===== config.mk =====
export PLATFORM = ihp-sg13g2
export DESIGN_NAME = paddle_cmd_mux
export DESIGN_NICKNAME = d
export VERILOG_FILES = /design/src/rtl/paddle_cmd_mux.sv
export SDC_FILE = /design/constraint.sdc
export NUM_CORES = 1
export LEC_CHECK = 0
export BUFFER_PORTS_ARGS = -buffer_cell sg13g2_buf_2
export CORE_MARGIN = 24
export CORE_UTILIZATION = 52
export CTS_CLUSTER_DIAMETER = 50
export DETAILED_ROUTE_END_ITERATION = 12
export MAX_ROUTING_LAYER = Metal4
export PLACE_DENSITY_LB_ADDON = 0.05
export SETUP_SLACK_MARGIN = 0.2
export SKIP_CTS_REPAIR_TIMING = 1
export SLEW_MARGIN = 40
export SYNTH_ARGS = -nofsm -noshare
export SYNTH_HDL_FRONTEND = slang
export SYNTH_SLANG_ARGS = --single-unit

===== constraint.sdc =====
create_clock -name Clk -period 1.4 [get_ports Clk]
set_input_delay 0.28 -clock Clk [delete_from_list [all_inputs] [get_ports Clk]]
set_output_delay 0.28 -clock Clk [all_outputs]
set_load 0.02 [all_outputs]

===== src/rtl/paddle_cmd_mux.sv =====
// paddle_cmd_mux: builds the per-frame left/right paddle commands from the
// local keyboard keycodes and the remote player's packetised command stream.
// Outputs are latched only on a synchronized frame tick, so each paddle sees
// a stable command at its frame sample point.
//
// Remote byte handshake: a byte is consumed on a rising Clk edge where
// rx_valid and rx_ready are both high; rx_ready is registered and is low only
// in reset and during the single COMMIT cycle; rx_data is ignored otherwise.
module paddle_cmd_mux #(
    parameter logic [7:0] KEY_UP         = 8'h1A,
    parameter logic [7:0] KEY_DOWN       = 8'h16,
    parameter logic [7:0] SYNC_BYTE      = 8'hA5,
    parameter logic [7:0] TIMEOUT_FRAMES = 8'd30
) (
    input  logic        Clk,
    input  logic        Reset,
    input  logic        frame_clk,
    input  logic [31:0] kb_keycode,
    input  logic        local_is_left,
    input  logic [7:0]  rx_data,
    input  logic        rx_valid,
    output logic        rx_ready,
    output logic [7:0]  keycode_left,
    output logic [7:0]  keycode_right,
    output logic        link_up,
    output logic        rx_err
);

    typedef enum logic [1:0] {
        S_IDLE     = 2'd0,
        S_GOT_SYNC = 2'd1,
        S_GOT_CMD  = 2'd2,
        S_COMMIT   = 2'd3
    } rx_state_t;

    rx_state_t  r_state;
    logic [7:0] r_cmd_tmp;
    logic [7:0] r_remote_cmd;
    logic       r_rx_ready;
    logic       r_rx_err;
    logic [7:0] r_frame_cnt;
    logic       r_fc_meta;
    logic       r_fc_sync;
    logic       r_fc_prev;
    logic [7:0] r_key_left;
    logic [7:0] r_key_right;

    logic       w_up;
    logic       w_dn;
    logic [7:0] w_local_cmd;
    logic [7:0] w_remote_eff;
    logic       w_frame_tick;
    logic       w_xfer;
    logic       w_commit;
    logic       w_link_up;

    // Local command decode: scan all four keycode slots for up/down keys.
    always_comb begin
        w_up = 1'b0;
        w_dn = 1'b0;
        for (int i = 0; i < 4; i++) begin
            if (kb_keycode[i*8 +: 8] == KEY_UP)   w_up = 1'b1;
            if (kb_keycode[i*8 +: 8] == KEY_DOWN) w_dn = 1'b1;
        end
        if (w_up && !w_dn)      w_local_cmd = 8'h02;
        else if (w_dn && !w_up) w_local_cmd = 8'h01;
        else                    w_local_cmd = 8'h00;
    end

    assign w_frame_tick = r_fc_sync & ~r_fc_prev;
    assign w_xfer       = rx_valid & r_rx_ready;
    assign w_commit     = (r_state == S_COMMIT);
    assign w_link_up    = (r_frame_cnt < TIMEOUT_FRAMES);
    assign w_remote_eff = w_link_up ? r_remote_cmd : 8'h00;

    // Bring frame_clk into the Clk domain and keep one delayed copy for edge detect.
    always_ff @(posedge Clk or posedge Reset) begin
        if (Reset) begin
            r_fc_meta <= 1'b0;
            r_fc_sync <= 1'b0;
            r_fc_prev <= 1'b0;
        end else begin
            r_fc_meta <= frame_clk;
            r_fc_sync <= r_fc_meta;
            r_fc_prev <= r_fc_sync;
        end
    end

    // Packet receiver: SYNC, CMD, CHK, then one COMMIT cycle with ready low.
    always_ff @(posedge Clk or posedge Reset) begin
        if (Reset) begin
            r_state      <= S_IDLE;
            r_cmd_tmp    <= 8'h00;
            r_remote_cmd <= 8'h00;
            r_rx_ready   <= 1'b0;
            r_rx_err     <= 1'b0;
        end else begin
            r_rx_err   <= 1'b0;
            r_rx_ready <= 1'b1;
            case (r_state)
                S_IDLE: begin
                    if (w_xfer && rx_data == SYNC_BYTE) r_state <= S_GOT_SYNC;
                end
                S_GOT_SYNC: begin
                    if (w_xfer) begin
                        r_cmd_tmp <= rx_data;
                        r_state   <= S_GOT_CMD;
                    end
                end
                S_GOT_CMD: begin
                    if (w_xfer) begin
                        if (rx_data == (SYNC_BYTE ^ r_cmd_tmp) && r_cmd_tmp <= 8'h02) begin
                            r_state    <= S_COMMIT;
                            r_rx_ready <= 1'b0;
                        end else begin
                            r_rx_err <= 1'b1;
                            r_state  <= S_IDLE;
                        end
                    end
                end
                S_COMMIT: begin
                    r_remote_cmd <= r_cmd_tmp;
                    r_state      <= S_IDLE;
                end
                default: r_state <= S_IDLE;
            endcase
        end
    end

    // Link watchdog: frames since the last good packet, saturating; a commit wins over a tick.
    always_ff @(posedge Clk or posedge Reset) begin
        if (Reset) begin
            r_frame_cnt <= TIMEOUT_FRAMES;
        end else if (w_commit) begin
            r_frame_cnt <= 8'h00;
        end else if (w_frame_tick && r_frame_cnt < TIMEOUT_FRAMES) begin
            r_frame_cnt <= r_frame_cnt + 8'd1;
        end
    end

    // Per-frame output latch; remote_cmd is sampled before any same-cycle commit lands.
    always_ff @(posedge Clk or posedge Reset) begin
        if (Reset) begin
            r_key_left  <= 8'h00;
            r_key_right <= 8'h00;
        end else if (w_frame_tick) begin
            if (local_is_left) begin
                r_key_left  <= w_local_cmd;
                r_key_right <= w_remote_eff;
            end else begin
                r_key_left  <= w_remote_eff;
                r_key_right <= w_local_cmd;
            end
        end
    end

    assign rx_ready      = r_rx_ready;
    assign rx_err        = r_rx_err;
    assign link_up       = w_link_up;
    assign keycode_left  = r_key_left;
    assign keycode_right = r_key_right;

endmodule


===== ihp-sg13g2_excerpts/config.mk =====
# Excerpt of ihp-sg13g2/config.mk
# A value set with ?= is a default, which the design's own settings replace.
export DONT_USE_CELLS += \
sg13g2_lgcp_1 \
sg13g2_sighold \
sg13g2_slgcp_1 \
sg13g2_dfrbp_2
export IO_PLACER_V ?= Metal2
export IO_PLACER_H ?= Metal3
export MIN_ROUTING_LAYER    ?= Metal2
export MAX_ROUTING_LAYER    ?= Metal5

===== ihp-sg13g2_excerpts/tech.lef =====
# Excerpt of ihp-sg13g2/lef/sg13g2_tech.lef
LAYER Metal1
  TYPE ROUTING ;
  DIRECTION HORIZONTAL ;
  PITCH 0.42 ;
  WIDTH 0.16 ;
END Metal1
LAYER Metal2
  TYPE ROUTING ;
  DIRECTION VERTICAL ;
  PITCH 0.48 ;
  WIDTH 0.20 ;
END Metal2
LAYER Metal3
  TYPE ROUTING ;
  DIRECTION HORIZONTAL ;
  PITCH 0.42 ;
  WIDTH 0.20 ;
END Metal3
LAYER Metal4
  TYPE ROUTING ;
  DIRECTION VERTICAL ;
  PITCH 0.48 ;
  WIDTH 0.20 ;
END Metal4
LAYER Metal5
  TYPE ROUTING ;
  DIRECTION HORIZONTAL ;
  PITCH 0.42 ;
  WIDTH 0.20 ;
END Metal5
# Excerpt of ihp-sg13g2/lef/sg13g2_stdcell.lef
SITE CoreSite
  CLASS CORE ;
  SIZE 0.48 BY 3.78 ;
END CoreSite

===== ihp-sg13g2_excerpts/setRC.tcl =====
# Excerpt of ihp-sg13g2/setRC.tcl
# Resistance in kohm and capacitance in pF, per um of wire. Final timing uses extracted values instead.
set_layer_rc -layer Metal2 -resistance 2.53519E-03 -capacitance 1.69121E-04
set_layer_rc -layer Metal3 -resistance 1.54329E-03 -capacitance 1.82832E-04
set_layer_rc -layer Metal4 -resistance 6.31424E-04 -capacitance 1.66454E-04
set_layer_rc -layer Metal5 -resistance 6.84051E-04 -capacitance 8.57431E-05
set_wire_rc -signal -resistance 2.07259E-03 -capacitance 1.73072E-04
set_wire_rc -clock -resistance 2.48603E-03 -capacitance 1.44812E-04

===== ihp-sg13g2_excerpts/cells.lib =====
/* Parts of the Liberty data used for synthesis and timing (excerpt, values as in the source). It
   holds, for a selection of cell families, the type with the most instances after synthesis (run
   1). It also covers part of the worst setup path after layout (run 1). Some of that path's arcs
   have their delay table, with only the index points near the path's slews and loads. The other
   tables are samples, cut to their first index points. Everything else is left out. */
/* ihp-sg13g2/lib/sg13g2_stdcell_typ_1p20V_25C.lib */
library (sg13g2_stdcell_typ_1p20V_25C) {
  delay_model : table_lookup;
  capacitive_load_unit (1,pf);
  leakage_power_unit : "1pW";
  time_unit : "1ns";
  voltage_unit : "1V";
  nom_temperature : 25;
  nom_voltage : 1.2;
  operating_conditions (sg13g2_stdcell_typ_1p20V_25C) {
    process : 1;
    temperature : 25;
    voltage : 1.2;
  }
  power_lut_template (POWER_7x7ds1) {
    variable_1 : input_transition_time;
    variable_2 : total_output_net_capacitance;
  }
  lu_table_template (TIMING_DELAY_7x7ds1) {
    variable_1 : input_net_transition;
    variable_2 : total_output_net_capacitance;
  }
  power_lut_template (passive_POWER_7x1ds1) {
    variable_1 : input_transition_time;
  }
  cell (sg13g2_a22oi_1) {
    area : 10.8486;
    cell_leakage_power : 138.865;
    pin (Y) {
      direction : "output";
      function : "!((A1*A2)+(B1*B2))";
      max_capacitance : 0.3;
    }
    pin (A1) {
      direction : "input";
      capacitance : 0.00310361;
    }
    pin (A2) {
      direction : "input";
      capacitance : 0.00309569;
    }
    pin (B1) {
      direction : "input";
      capacitance : 0.00303787;
    }
    pin (B2) {
      direction : "input";
      capacitance : 0.00301539;
    }
  }
  cell (sg13g2_buf_8) {
    area : 23.5872;
    pin (X) {
      direction : "output";
      function : "A";
      max_capacitance : 2.4;
      timing () {
        related_pin : "A";
        timing_sense : positive_unate;
        timing_type : combinational;
        cell_rise (TIMING_DELAY_7x7ds1) {
          index_1 ("0.0186, 0.0966, 0.174");
          index_2 ("0.001, 0.1872, 0.312");
          values ( \
            "0.0558704, 0.128711, 0.172578", \
            "0.0936785, 0.167695, 0.211413", \
            "0.118276, 0.194256, 0.23788" \
          );
        }
      }
    }
    pin (A) {
      direction : "input";
      capacitance : 0.00856578;
    }
  }
  cell (sg13g2_dfrbpq_1) {
    area : 48.9888;
    cell_leakage_power : 510.516;
    pin (Q) {
      direction : "output";
      function : "IQ";
      max_capacitance : 0.3;
    }
    pin (CLK) {
      direction : "input";
      capacitance : 0.00276968;
      internal_power () {
        rise_power (passive_POWER_7x1ds1) {
          index_1 ("0.0186, 0.0966");
          values ( \
            "0.0110468, 0.0106605" \
          );
        }
      }
    }
    pin (D) {
      direction : "input";
      capacitance : 0.00141962;
    }
    pin (RESET_B) {
      direction : "input";
      capacitance : 0.00508666;
    }
    ff (IQ,IQN) {
      clear : "RESET_B'";
      clocked_on : "CLK";
      next_state : "D";
    }
  }
  cell (sg13g2_dfrbpq_2) {
    area : 50.8032;
    pin (Q) {
      direction : "output";
      function : "IQ";
      max_capacitance : 0.6;
      timing () {
        related_pin : "CLK";
        timing_sense : non_unate;
        timing_type : rising_edge;
        cell_rise (TIMING_DELAY_7x7ds1) {
          index_1 ("0.0186, 0.0966");
          index_2 ("0.001, 0.0468, 0.078");
          values ( \
            "0.167479, 0.239245, 0.282804", \
            "0.205028, 0.276785, 0.320311" \
          );
        }
      }
    }
    pin (CLK) {
      direction : "input";
      capacitance : 0.00277906;
    }
    pin (D) {
      direction : "input";
      capacitance : 0.00142328;
    }
    pin (RESET_B) {
      direction : "input";
      capacitance : 0.00513072;
    }
    ff (IQ,IQN) {
      clear : "RESET_B'";
      clocked_on : "CLK";
      next_state : "D";
    }
  }
  cell (sg13g2_inv_1) {
    area : 5.4432;
    cell_leakage_power : 63.0032;
    pin (Y) {
      direction : "output";
      function : "!(A)";
      max_capacitance : 0.3;
    }
    pin (A) {
      direction : "input";
      capacitance : 0.00286745;
    }
  }
  cell (sg13g2_mux2_1) {
    area : 18.144;
    cell_leakage_power : 246.339;
    pin (X) {
      direction : "output";
      function : "(!S*A0)+(S*A1)";
      max_capacitance : 0.3;
      internal_power () {
        related_pin : "S";
        rise_power (POWER_7x7ds1) {
          index_1 ("0.0186, 0.0966");
          index_2 ("0.001, 0.0234");
          values ( \
            "0.00907677, 0.00945737", \
            "0.00898543, 0.00934673" \
          );
        }
      }
    }
    pin (A0) {
      direction : "input";
      capacitance : 0.00278055;
    }
    pin (A1) {
      direction : "input";
      capacitance : 0.00288461;
    }
    pin (S) {
      direction : "input";
      capacitance : 0.00505031;
    }
  }
  cell (sg13g2_nor4_2) {
    area : 21.7728;
    pin (Y) {
      direction : "output";
      function : "!(A+B+C+D)";
      max_capacitance : 0.6;
      timing () {
        related_pin : "B";
        timing_sense : negative_unate;
        timing_type : combinational;
        cell_fall (TIMING_DELAY_7x7ds1) {
          index_1 ("0.0186, 0.0966");
          index_2 ("0.001, 0.0468");
          values ( \
            "0.028477, 0.0832335", \
            "0.0602531, 0.130685" \
          );
        }
      }
    }
    pin (A) {
      direction : "input";
      capacitance : 0.00575888;
    }
    pin (B) {
      direction : "input";
      capacitance : 0.00571716;
    }
    pin (C) {
      direction : "input";
      capacitance : 0.00567206;
    }
    pin (D) {
      direction : "input";
      capacitance : 0.00553397;
    }
  }
  cell (sg13g2_or4_1) {
    area : 14.5152;
    pin (X) {
      direction : "output";
      function : "(A+B+C+D)";
      max_capacitance : 0.3;
      timing () {
        related_pin : "C";
        timing_sense : positive_unate;
        timing_type : combinational;
        cell_fall (TIMING_DELAY_7x7ds1) {
          index_1 ("0.0186, 0.0966");
          index_2 ("0.0234, 0.039, 0.0648");
          values ( \
            "0.252877, 0.294672, 0.356589", \
            "0.279143, 0.320768, 0.382448" \
          );
        }
      }
    }
    pin (A) {
      direction : "input";
      capacitance : 0.00258785;
    }
    pin (B) {
      direction : "input";
      capacitance : 0.00249715;
    }
    pin (C) {
      direction : "input";
      capacitance : 0.00246439;
    }
    pin (D) {
      direction : "input";
      capacitance : 0.00238229;
    }
  }
}

### Word level (Yosys, flattened, before mapping)

Cells that the tools add are included.

| word-level totals | value |
|---|---|
| register bits | 47 |
| latch bits | 0 |
| bits in writable memories | 0 |
| bits in read-only memories | 0 |
| bits of input ports | 45 |
| output and inout port bits | 19 |
| word-level logic and storage cells | 70 |
| memories kept | 0 |

| operators by class | value |
|---|---|
| add/subtract/negate cells | 1 |
| multiply operators | 0 |
| divide/modulo/power cells | 0 |
| magnitude comparators | 2 |
| equal/unequal tests | 16 |
| shifts and indexed selects | 0 |
| mux-type cells | 25 |
| bitwise gates (word level) | 4 |
| reductions and logical operators | 11 |

Operators by type and width:

| kind | count |
|---|---|
| $eq 8x5->1 const B | 8 |
| $mux 8 | 5 |
| $mux 1 | 14 |
| $mux 2 | 5 |
| $add 8x1->8 const B | 1 |
| $eq 8x8->1 | 1 |
| $eq 8x8->1 const B | 1 |
| $le 8x2->1 const B | 1 |
| $lt 8x5->1 const B | 1 |
| $pmux 2 s4 | 1 |
| $ne 2x2->1 const B | 3 |
| $logic_and 1x1->1 | 5 |
| $eq 2x2->1 const B | 2 |
| $not 4->4 | 1 |
| $reduce_and 3->1 | 1 |
| $and 1x1->1 | 2 |
| $eq 2x1->1 const B | 1 |
| $logic_not 1->1 | 2 |
| $logic_not 2->1 | 1 |
| $reduce_and 2->1 | 1 |
| $reduce_bool 2->1 | 1 |
| $not 1->1 | 1 |

### Depth between registers and ports, before layout

Gate-level depths: netlist (run 1).

| logic depth | value |
|---|---|
| depth in word-level cells | 10 |
| depth in mapped cells | 6 |
| gate-level depth less buffers | 6 |

### Worst setup path before layout (run 1)

Ideal clock, no wire load.

| timing path | value |
|---|---|
| path kind | flip-flop to flip-flop |
| start point | register r_frame_cnt[2] |
| end point | register r_frame_cnt[3] |
| setup time | 0.132 ns |
| arrival time | 0.930 ns |
| required time | 1.268 ns |
| path slack | 0.338 ns |
| cell stages (with the launch flop) | 7 |
| path buffers | 0 |
| clock period less this slack | 1.062 ns |
| cell sequence | dfrbpq_1 -> nor4_1 -> or4_1 -> inv_4 -> nand4_1 -> o21ai_1 -> nand3_1 |

| on the way | value |
|---|---|
| cells in the longest elaborated chain, start to end | 3 |
| elaborated cells on any way between the ends | 6 |
| those cells by class | add/sub (1); order compare (1); mux (2); reduce/logical (2) |

RTL lines:

| item | RTL line | text |
|---|---|---|
| start: declaration | 41 | `logic [7:0] r_frame_cnt;` |
| start signal: assignment | 137 | `r_frame_cnt <= r_frame_cnt + 8'd1;` |
| $lt 8x5->1 | -- |  |
| net link_up | 25 | `output logic link_up,` |
| $logic_and 1x1->1 | 136 | `end else if (w_frame_tick && r_frame_cnt < TIMEOUT_FRAMES) begin` |
| $reduce_bool 2->1 (no source line) | -- |  |

The timed path passes the listed nets, and every way through them passes these cells. The select of a mux whose other input is x is not followed.
A chain may end at the register's enable or synchronous reset.

### Worst setup path in the final report (run 1)

| timing path | value |
|---|---|
| start point | register r_frame_cnt[4] |
| end point | output port link_up |

| on the way | value |
|---|---|
| cells in the longest elaborated chain, start to end | 1 |

RTL lines:

| item | RTL line | text |
|---|---|---|
| $lt 8x5->1 | 73 | `assign w_link_up = (r_frame_cnt < TIMEOUT_FRAMES);` |
| end: declaration | 25 |  |

Every way passes these cells.

### The excerpt's cells in the synthesized netlist (run 1)

Instances and area:

| cell type | count | area (µm²) |
|---|---|---|
| dfrbpq_1 | 47 | 2302.5 |
| a22oi_1 | 17 | 184.4 |
| inv_1 | 17 | 92.5 |
| mux2_1 | 16 | 290.3 |
| or4_1 | 1 | 14.5 |
| other types (17) | 83 | 802.0 |
| total | 181 | 3686.2 |

### Cell delays on the worst setup path of the routed design (run 1)

Extracted parasitics: loads include the wires, and delays are computed at the effective capacitance, not at the whole load.

| start of the path | value |
|---|---|
| path kind | flip-flop to output port |
| clock arrival at the launching flip-flop | 0.2240 ns |

Arc by arc:

| cell type | timing arc | transitions | wire delay to the input (ns) | input slew (ns) | fanout | load (pF) | arc delay (ns) |
|---|---|---|---|---|---|---|---|
| dfrbpq_2 | CLK to Q | rise to rise | 0.0000 | 0.0443 | 2 | 0.0161 | 0.2034 |
| nor4_2 | B to Y | rise to fall | 0.0003 | 0.0456 | 1 | 0.0037 | 0.0430 |
| or4_1 | C to X | fall to fall | 0.0000 | 0.0286 | 3 | 0.0265 | 0.2643 |
| inv_4 | A to Y | fall to rise | 0.0003 | 0.1128 | 6 | 0.0309 | 0.0651 |
| buf_8 | A to X | rise to rise | 0.0004 | 0.0529 | 1 | 0.0249 | 0.0818 |

| end of the path | value |
|---|---|
| arrival time | 0.8831 ns |
| required time | 1.1200 ns |
| path slack | 0.2369 ns |

==> run_summary.xml, run 1 <==
<?xml version="1.0" encoding="UTF-8"?>
<metrics>
  <group name="run_status">
    <metric name="run_status" unit="">complete, no violations</metric>
  </group>
  <group name="grt">
    <metric name="grt.overflow.total" unit="">0</metric>
    <metric name="gr-usage-all-layers" unit="">0.08294</metric>
    <metric name="antenna_found_initial" unit="">0</metric>
    <metric name="grt_max_degree" unit="">9</metric>
    <metric name="vias_in_the_first_global_route" unit="">1698</metric>
    <metric name="grt_pass1_wl" unit="mm">11.47</metric>
  </group>
  <group name="worst_setup_path">
    <metric name="critPathKind" unit="">reg -&gt; out</metric>
    <metric name="reg2reg_depth" unit="">7</metric>
    <metric name="critical_path_arrival" unit="ns">0.88</metric>
    <metric name="critPathMaxStageDelay" unit="ns">0.26</metric>
    <metric name="critical_path_required" unit="ns">1.12</metric>
    <metric name="timing.critical_path.cells" unit="">nor4_2 &gt; or4_1 &gt; inv_4 &gt; buf_8</metric>
    <metric name="worstReg2RegEnd" unit="">r_frame_cnt[4]$_DFFE_PP1P_</metric>
    <metric name="critPathCaptureType" unit="">output port</metric>
    <metric name="crit_path_top_delay_cell" unit="">or4_1</metric>
    <metric name="worstReg2RegStart" unit="">r_frame_cnt[4]$_DFFE_PP1P_</metric>
    <metric name="crit_end" unit="">link_up</metric>
    <metric name="cp-start-kind" unit="">register</metric>
    <metric name="worst-r2r-setup-slack" unit="ns">0.27</metric>
    <metric name="worst-path-max-fanout" unit="">6</metric>
    <metric name="crit_path_start" unit="">r_frame_cnt[4]$_DFFE_PP1P_</metric>
  </group>
  <group name="pwr">
    <metric name="power.share.switching" unit="">0.1366</metric>
    <metric name="sequentialPowerShare" unit="">0.746</metric>
    <metric name="power.density_cell_area" unit="mW/mm2">539.4</metric>
    <metric name="p_clk_frac" unit="">0.208</metric>
    <metric name="switching_power" unit="mW">0.3361</metric>
    <metric name="combinational_power_share" unit="">0.046</metric>
    <metric name="leakage" unit="nW">159.0</metric>
    <metric name="largest_voltage_drop_on_the_vdd_net" unit="mV">3.857</metric>
    <metric name="cell_internal_power" unit="mW">2.124</metric>
  </group>
  <group name="routing">
    <metric name="firstDrtPassIters" unit="">4</metric>
    <metric name="dr_total_vias" unit="">1635</metric>
    <metric name="metal4WireLength" unit="um">157</metric>
    <metric name="routedLengthmetal2" unit="mm">3.907</metric>
    <metric name="drt-total-wl" unit="mm">7.524</metric>
    <metric name="route.detailed.wl_per_inst" unit="um">27.76</metric>
    <metric name="detail-route-antenna-nets" unit="">0</metric>
    <metric name="post_drt_via_cell_ratio" unit="">6.033</metric>
    <metric name="dr.first_iter.drc_count" unit="">113</metric>
    <metric name="final_routed_drc_violation_total" unit="">0</metric>
    <metric name="routed-wl-metal3" unit="mm">3.459</metric>
  </group>
  <group name="cells_and_area">
    <metric name="finalInstanceArea" unit="mm2">0.004561</metric>
    <metric name="num-nets-final" unit="">317</metric>
    <metric name="layout.cells.most_common_list" unit="">63 x buf_2, 43 x dfrbpq_1, 19 x buf_1</metric>
    <metric name="nFillCells" unit="">325</metric>
    <metric name="num_antenna_cells" unit="">0</metric>
    <metric name="layout_commonest_cell" unit="">buf_2</metric>
    <metric name="stdcell_count" unit="">271</metric>
    <metric name="layout-area-overhead-vs-synth" unit="%">23.72</metric>
    <metric name="drive_above_1_share" unit="">0.3063</metric>
  </group>
  <group name="synthesis">
    <metric name="yosysUniqueCellTypes" unit="">22</metric>
    <metric name="synthCells" unit="">181</metric>
    <metric name="per_instance_average_area_after_synthesis" unit="um2">20.37</metric>
    <metric name="ys_seq_elements" unit="">47</metric>
    <metric name="synthesis.area" unit="mm2">0.003687</metric>
    <metric name="ys_seq_area_frac" unit="">0.6246</metric>
    <metric name="synthesis.nets" unit="">226</metric>
    <metric name="synthesis.yosys.warnings" unit="">1</metric>
    <metric name="synth_top_flop_cell" unit="">dfrbpq_1</metric>
  </group>
  <group name="cts">
    <metric name="tritoncts.num_buffers" unit="">9</metric>
    <metric name="worstSkewPairLatency" unit="ns">0.22</metric>
    <metric name="path_clk_slew" unit="ns">0.04</metric>
    <metric name="cts-root-buf" unit="">buf_4</metric>
    <metric name="clockBufferDepth" unit="">2</metric>
    <metric name="cts_num_sinks" unit="">47</metric>
    <metric name="tritoncts" unit="">done</metric>
    <metric name="ctsHtreeMaxLevel" unit="">3</metric>
  </group>
  <group name="timing">
    <metric name="tightestPinTransition" unit="ns">0.2313</metric>
    <metric name="final_skew" unit="ns">0.002796</metric>
    <metric name="slew_headroom" unit="">0.9078</metric>
    <metric name="rsz0062_at_grt" unit="">yes</metric>
    <metric name="max_clock_freq" unit="GHz">0.8598</metric>
    <metric name="final_report_setup_violation_count" unit="">0</metric>
    <metric name="min_period" unit="ns">1.163</metric>
    <metric name="drv_fanout" unit="">0</metric>
    <metric name="final-max-slew-violation-count" unit="">0</metric>
    <metric name="timing.setup.tns" unit="ns">0</metric>
    <metric name="min_period_over_period" unit="">0.8308</metric>
    <metric name="hold_viol_final" unit="">0</metric>
  </group>
  <group name="worst_hold_path">
    <metric name="hold_depth" unit="">1</metric>
    <metric name="hold_path.class" unit="">in -&gt; reg</metric>
  </group>
  <group name="die">
    <metric name="die_area" unit="mm2">0.01748</metric>
    <metric name="chipHeight" unit="um">132.2</metric>
    <metric name="ioPinCount" unit="">64</metric>
    <metric name="die_width" unit="um">132.2</metric>
    <metric name="tap_cell_count" unit="">0</metric>
    <metric name="initial_utilization" unit="">0.5529</metric>
    <metric name="coreArea" unit="mm2">0.006668</metric>
    <metric name="rows" unit="">21</metric>
  </group>
  <group name="placed_design">
    <metric name="placer_s_final_routability_congestion_estimate" unit="">0.7322</metric>
    <metric name="placed_instances" unit="">253</metric>
    <metric name="detailed_place_hpwl" unit="mm">5.981</metric>
    <metric name="placed_cell_area" unit="mm2">0.004326</metric>
    <metric name="port-buffer-count" unit="">63</metric>
  </group>
  <group name="job">
    <metric name="drv_cap" unit="">0</metric>
  </group>
</metrics>
-- registers in the layout, summed over array words and instances, names as in the netlist --
name / flops
r_fc_prev: 1
r_remote_cmd: 8
r_cmd_tmp: 8
r_fc_meta: 1
keycode_left: 8
rx_err: 1
rx_ready: 1
r_frame_cnt: 8
keycode_right: 8
r_state: 2
r_fc_sync: 1
-- critical path: cells and delay by family (launching register included) --
family | cells | cell delay [ns]
AND/OR/NAND/NOR | 2 | 0.30
flip-flops | 1 | 0.20
buffers and inverters | 2 | 0.15
-- worst min path at each step --
stage / slack [ns] / to / start
6_report: 0.14 / r_fc_meta$_DFF_PP0_ / frame_clk
5_1_grt: 0.12 / r_fc_meta$_DFF_PP0_ / frame_clk
4_1_cts: 0.13 / r_fc_meta$_DFF_PP0_ / frame_clk
3_5_place_dp: 0.19 / r_fc_sync$_DFF_PP0_ / r_fc_meta$_DFF_PP0_
3_3_place_gp: 0.18 / r_fc_sync$_DFF_PP0_ / r_fc_meta$_DFF_PP0_
2_1_floorplan: 0.18 / r_fc_sync$_DFF_PP0_ / r_fc_meta$_DFF_PP0_
-- power by group through the flow --
stage	clock (mW)	sequential [mW]	combinational, mW
after floorplan	0	1.86	0.0497
after global routing	0.567	1.84	0.124
after detailed placement	0	1.86	0.112
after global placement	0	1.86	0.108
final	0.511	1.84	0.114
after CTS	0.523	1.84	0.112
-- area by class of cell --
| cell class | count | area (um2) | area share |
|---|---|---|---|
| sequential | 47 | 2310 | 0.5064 |
| timing repair buffer | 83 | 733.0 | 0.1607 |
| clock inverter | 1 | 5.443 | 0.001193 |
| inverter | 18 | 105.2 | 0.02307 |
| clock buffer | 9 | 130.6 | 0.02864 |
| multi-input combinational | 113 | 1277 | 0.2800 |
-- metal layers --
| layer | track usage | vias to the layer above | share of wire |
|---|---|---|---|
| Metal4 | 0.001836 | 0 | 0.021 |
| Metal1 | - | 862 | - |
| Metal2 | 0.1456 | 744 | 0.52 |
| Metal3 | 0.09719 | 29 | 0.46 |
| Metal5 | - | - | 0 |
-- cell usage after synthesis, types with 3 or more instances --
master	n	area, um2
nor4_1	7	76.20
nand4_1	12	130.6
nand2b_1	7	63.50
dfrbpq_1	47	2302
o21ai_1	9	81.65
inv_1	17	92.53
nand2_1	7	50.80
nor2b_1	12	108.9
buf_1	3	21.77
a22oi_1	17	184.4
nor2_1	6	43.55
and2_1	7	63.50
mux2_1	16	290.3
-- metrics by stage --
stage | hold slack [ns] | util | power [mW] | worst slack (ns)
6_report | 0.1419 | 0.6841 | 2.461 | 0.2369
5_1_grt | 0.1161 | 0.6841 | 2.527 | 0.1756
4_1_cts | 0.1283 | 0.6691 | 2.471 | 0.1544
3_5_place_dp | 0.1863 | 0.6487 | 1.972 | 0.2264
3_3_place_gp | 0.1850 | 0.6487 | 1.967 | 0.2664
2_1_floorplan | 0.1836 | - | 1.906 | 0.3378
-- kinds of logic after synthesis --
| group | synth area share |
|---|---|
| simple gates | 0.1747 |
| flops | 0.6246 |
| compound gates | 0.07218 |
| buf+inv | 0.03396 |
| mux | 0.07875 |
| xor+xnor | 0.01575 |
Power figures use the tool's default switching activity.
==> run 2, diff against run 1 <==
==> constraint.sdc (replaced) <==
create_clock -name Clk -period 1.1 [get_ports Clk]
set_input_delay 0.22 -clock Clk [delete_from_list [all_inputs] [get_ports Clk]]
set_output_delay 0.22 -clock Clk [all_outputs]
set_load 0.02 [all_outputs]
==> run 2 against run 1 <==
The flow now finishes with violations (setup timing); sequential share of layout area shrank 3.1 points; power grew 31%; utilization grew 4.6 points; flip-flop and latch count is the same; cell count grew 9.2%; clock-buffer cell count grew 6; cell area grew 6.7%; register-to-register slack lost 0.33 ns; sequential power grew 27%; non-clock buffer count grew 19; combinational power grew 39%; first-iteration DRC count grew 16%; critical path type is now reg -> reg; largest power group unchanged; highest routed layer unchanged.
==> run_summary.xml, run 2 (synthesis gave the netlist of run 1 again) <==
<?xml version="1.0" encoding="UTF-8"?>
<metrics>
  <group name="timing">
    <metric name="min_period" unit="ns">1.160</metric>
    <metric name="setup_slack" unit="ns">-0.05959</metric>
    <metric name="final_report_setup_violation_count" unit="">2</metric>
    <metric name="max_clock_freq" unit="GHz">0.8624</metric>
    <metric name="final_skew" unit="ns">0.008196</metric>
    <metric name="hold_viol_final" unit="">0</metric>
    <metric name="timing.setup.tns" unit="ns">-0.09223</metric>
    <metric name="final-max-slew-violation-count" unit="">0</metric>
    <metric name="tightestPinTransition" unit="ns">0.2050</metric>
    <metric name="rsz0062_at_grt" unit="">yes</metric>
    <metric name="slew_headroom" unit="">0.9182</metric>
    <metric name="drv_fanout" unit="">0</metric>
    <metric name="hold-worst-slack" unit="ns">0.07673</metric>
    <metric name="min_period_over_period" unit="">1.054</metric>
  </group>
  <group name="run_status">
    <metric name="run_status" unit="">complete, but fails checks</metric>
    <metric name="failed_checks" unit="">setup timing</metric>
  </group>
  <group name="placed_design">
    <metric name="placer_s_final_routability_congestion_estimate" unit="">0.7494</metric>
    <metric name="placed_cell_area" unit="mm2">0.004451</metric>
    <metric name="detailed_place_hpwl" unit="mm">6.018</metric>
    <metric name="port-buffer-count" unit="">63</metric>
  </group>
  <group name="cells_and_area">
    <metric name="nFillCells" unit="">294</metric>
    <metric name="num-nets-final" unit="">336</metric>
    <metric name="postLayoutCoreUtil" unit="">0.7298</metric>
    <metric name="finalInstanceArea" unit="mm2">0.004866</metric>
    <metric name="layout_commonest_cell" unit="">buf_2</metric>
    <metric name="layout-area-overhead-vs-synth" unit="%">31.99</metric>
    <metric name="num_antenna_cells" unit="">0</metric>
    <metric name="drive_above_1_share" unit="">0.3378</metric>
    <metric name="layout.cells.most_common_list" unit="">67 x buf_2, 41 x dfrbpq_1, 35 x buf_1</metric>
  </group>
  <group name="worst_setup_path">
    <metric name="critPathMostFrequentCell" unit="">buf_1</metric>
    <metric name="timing.critical_path.cells" unit="">buf_1 &gt; buf_1 &gt; buf_1 &gt; buf_1 &gt; buf_1 &gt; buf_1 &gt; buf_1 &gt; buf_1 &gt; buf_2 &gt; o21ai_1 &gt; nand3_1</metric>
    <metric name="cp-start-kind" unit="">register</metric>
    <metric name="worst-r2r-setup-slack" unit="ns">-0.06</metric>
    <metric name="worstReg2RegStart" unit="">r_frame_cnt[2]$_DFFE_PP1P_</metric>
    <metric name="worstReg2RegEnd" unit="">r_frame_cnt[3]$_DFFE_PP1P_</metric>
    <metric name="critPathCaptureType" unit="">register</metric>
    <metric name="critPathKind" unit="">reg -&gt; reg</metric>
    <metric name="critPathMaxStageDelay" unit="ns">0.20</metric>
    <metric name="worst-path-max-fanout" unit="">4</metric>
    <metric name="crit_path_top_delay_cell" unit="">dfrbpq_2</metric>
    <metric name="timing.critical_path.buf_inv" unit="">9</metric>
    <metric name="cpLargestDelayFamily" unit="">buffers and inverters</metric>
    <metric name="critical_path_arrival" unit="ns">1.25</metric>
    <metric name="reg2reg_depth" unit="">11</metric>
    <metric name="critical_path_required" unit="ns">1.19</metric>
  </group>
  <group name="grt">
    <metric name="grt_max_degree" unit="">9</metric>
    <metric name="grt_pass1_wl" unit="mm">11.55</metric>
    <metric name="gr-usage-all-layers" unit="">0.08262</metric>
    <metric name="antenna_found_initial" unit="">0</metric>
    <metric name="vias_in_the_first_global_route" unit="">1770</metric>
    <metric name="grt.overflow.total" unit="">0</metric>
  </group>
  <group name="die">
    <metric name="initial_utilization" unit="">0.5529</metric>
    <metric name="ioPinCount" unit="">64</metric>
    <metric name="coreArea" unit="mm2">0.006668</metric>
    <metric name="tap_cell_count" unit="">0</metric>
    <metric name="die_width" unit="um">132.2</metric>
    <metric name="die_area" unit="mm2">0.01748</metric>
    <metric name="chipHeight" unit="um">132.2</metric>
    <metric name="rows" unit="">21</metric>
  </group>
  <group name="worst_hold_path">
    <metric name="hold_crit_start" unit="">frame_clk</metric>
    <metric name="min_delay_worst_endpoint" unit="">r_fc_meta$_DFF_PP0_</metric>
    <metric name="hold_depth" unit="">1</metric>
    <metric name="hold_path.class" unit="">in -&gt; reg</metric>
  </group>
  <group name="routing">
    <metric name="firstDrtPassIters" unit="">4</metric>
    <metric name="routed-wl-metal3" unit="mm">3.607</metric>
    <metric name="dr_total_vias" unit="">1745</metric>
    <metric name="post_drt_via_cell_ratio" unit="">5.895</metric>
    <metric name="final_routed_drc_violation_total" unit="">0</metric>
    <metric name="route.detailed.wl_per_inst" unit="um">26.77</metric>
    <metric name="routedLengthmetal2" unit="mm">4.098</metric>
    <metric name="metal4WireLength" unit="um">219</metric>
    <metric name="dr.first_iter.drc_count" unit="">131</metric>
    <metric name="drt-total-wl" unit="mm">7.925</metric>
    <metric name="detail-route-antenna-nets" unit="">0</metric>
  </group>
  <group name="pwr">
    <metric name="power.density_cell_area" unit="mW/mm2">664.7</metric>
    <metric name="largest_voltage_drop_on_the_vdd_net" unit="mV">3.836</metric>
    <metric name="leakage" unit="nW">144.7</metric>
    <metric name="power" unit="mW">3.235</metric>
  </group>
  <group name="cts">
    <metric name="ctsHtreeMaxLevel" unit="">3</metric>
    <metric name="tritoncts" unit="">done</metric>
    <metric name="worstSkewPairLatency" unit="ns">0.23</metric>
    <metric name="clockBufferDepth" unit="">2</metric>
    <metric name="path_clk_slew" unit="ns">0.05</metric>
    <metric name="cts-root-buf" unit="">buf_4</metric>
    <metric name="tritoncts.num_buffers" unit="">9</metric>
    <metric name="cts_num_sinks" unit="">47</metric>
  </group>
  <group name="job">
    <metric name="drv_cap" unit="">0</metric>
  </group>
</metrics>
==> run 2: worst max path at each step <==
stage                                from                    endpoint  cells after the start
2_1_floorplan  r_frame_cnt[2]$_DFFE_PP1P_  r_frame_cnt[3]$_DFFE_PP1P_                      6
3_3_place_gp   r_frame_cnt[2]$_DFFE_PP1P_  r_frame_cnt[3]$_DFFE_PP1P_                      6
3_5_place_dp   r_frame_cnt[2]$_DFFE_PP1P_  r_frame_cnt[3]$_DFFE_PP1P_                      6
4_1_cts        r_frame_cnt[2]$_DFFE_PP1P_                     link_up                      5
5_1_grt        r_frame_cnt[2]$_DFFE_PP1P_  r_frame_cnt[3]$_DFFE_PP1P_                     11
6_report       r_frame_cnt[2]$_DFFE_PP1P_  r_frame_cnt[3]$_DFFE_PP1P_                     11
==> run 2: metal layers <==
metal	vias to the layer above	global-route usage	part of all wire
Metal1	909	-	-
Metal2	794	0.1435	0.52
Metal3	42	0.09941	0.46
Metal4	0	0	0.028
Metal5	-	-	0
==> run 2: through the flow <==
step,std cells,setup slack (ns)
after floorplan,181,0.06764
final,296,-0.05959
after global placement,262,0.07637
after global routing,296,-0.1477
after CTS,278,-0.1754
after detailed placement,262,-0.002331
==> run 2: final cells by class <==
cell class,count,area [um2],share of cell area
timing repair buffer,102,950.7,0.1954
sequential,47,2313,0.4754
inverter,18,105.2,0.02163
clock inverter,1,5.443,0.001119
multi-input combinational,113,1317,0.2707
clock buffer,15,174.2,0.03579
==> run 2: power breakdown <==
group          internal [mW]  total, mW  switching (mW)
sequential              2.33       2.34          0.0122
combinational         0.0842      0.158          0.0733
clock                  0.365      0.740           0.375
total                   2.77       3.23           0.460
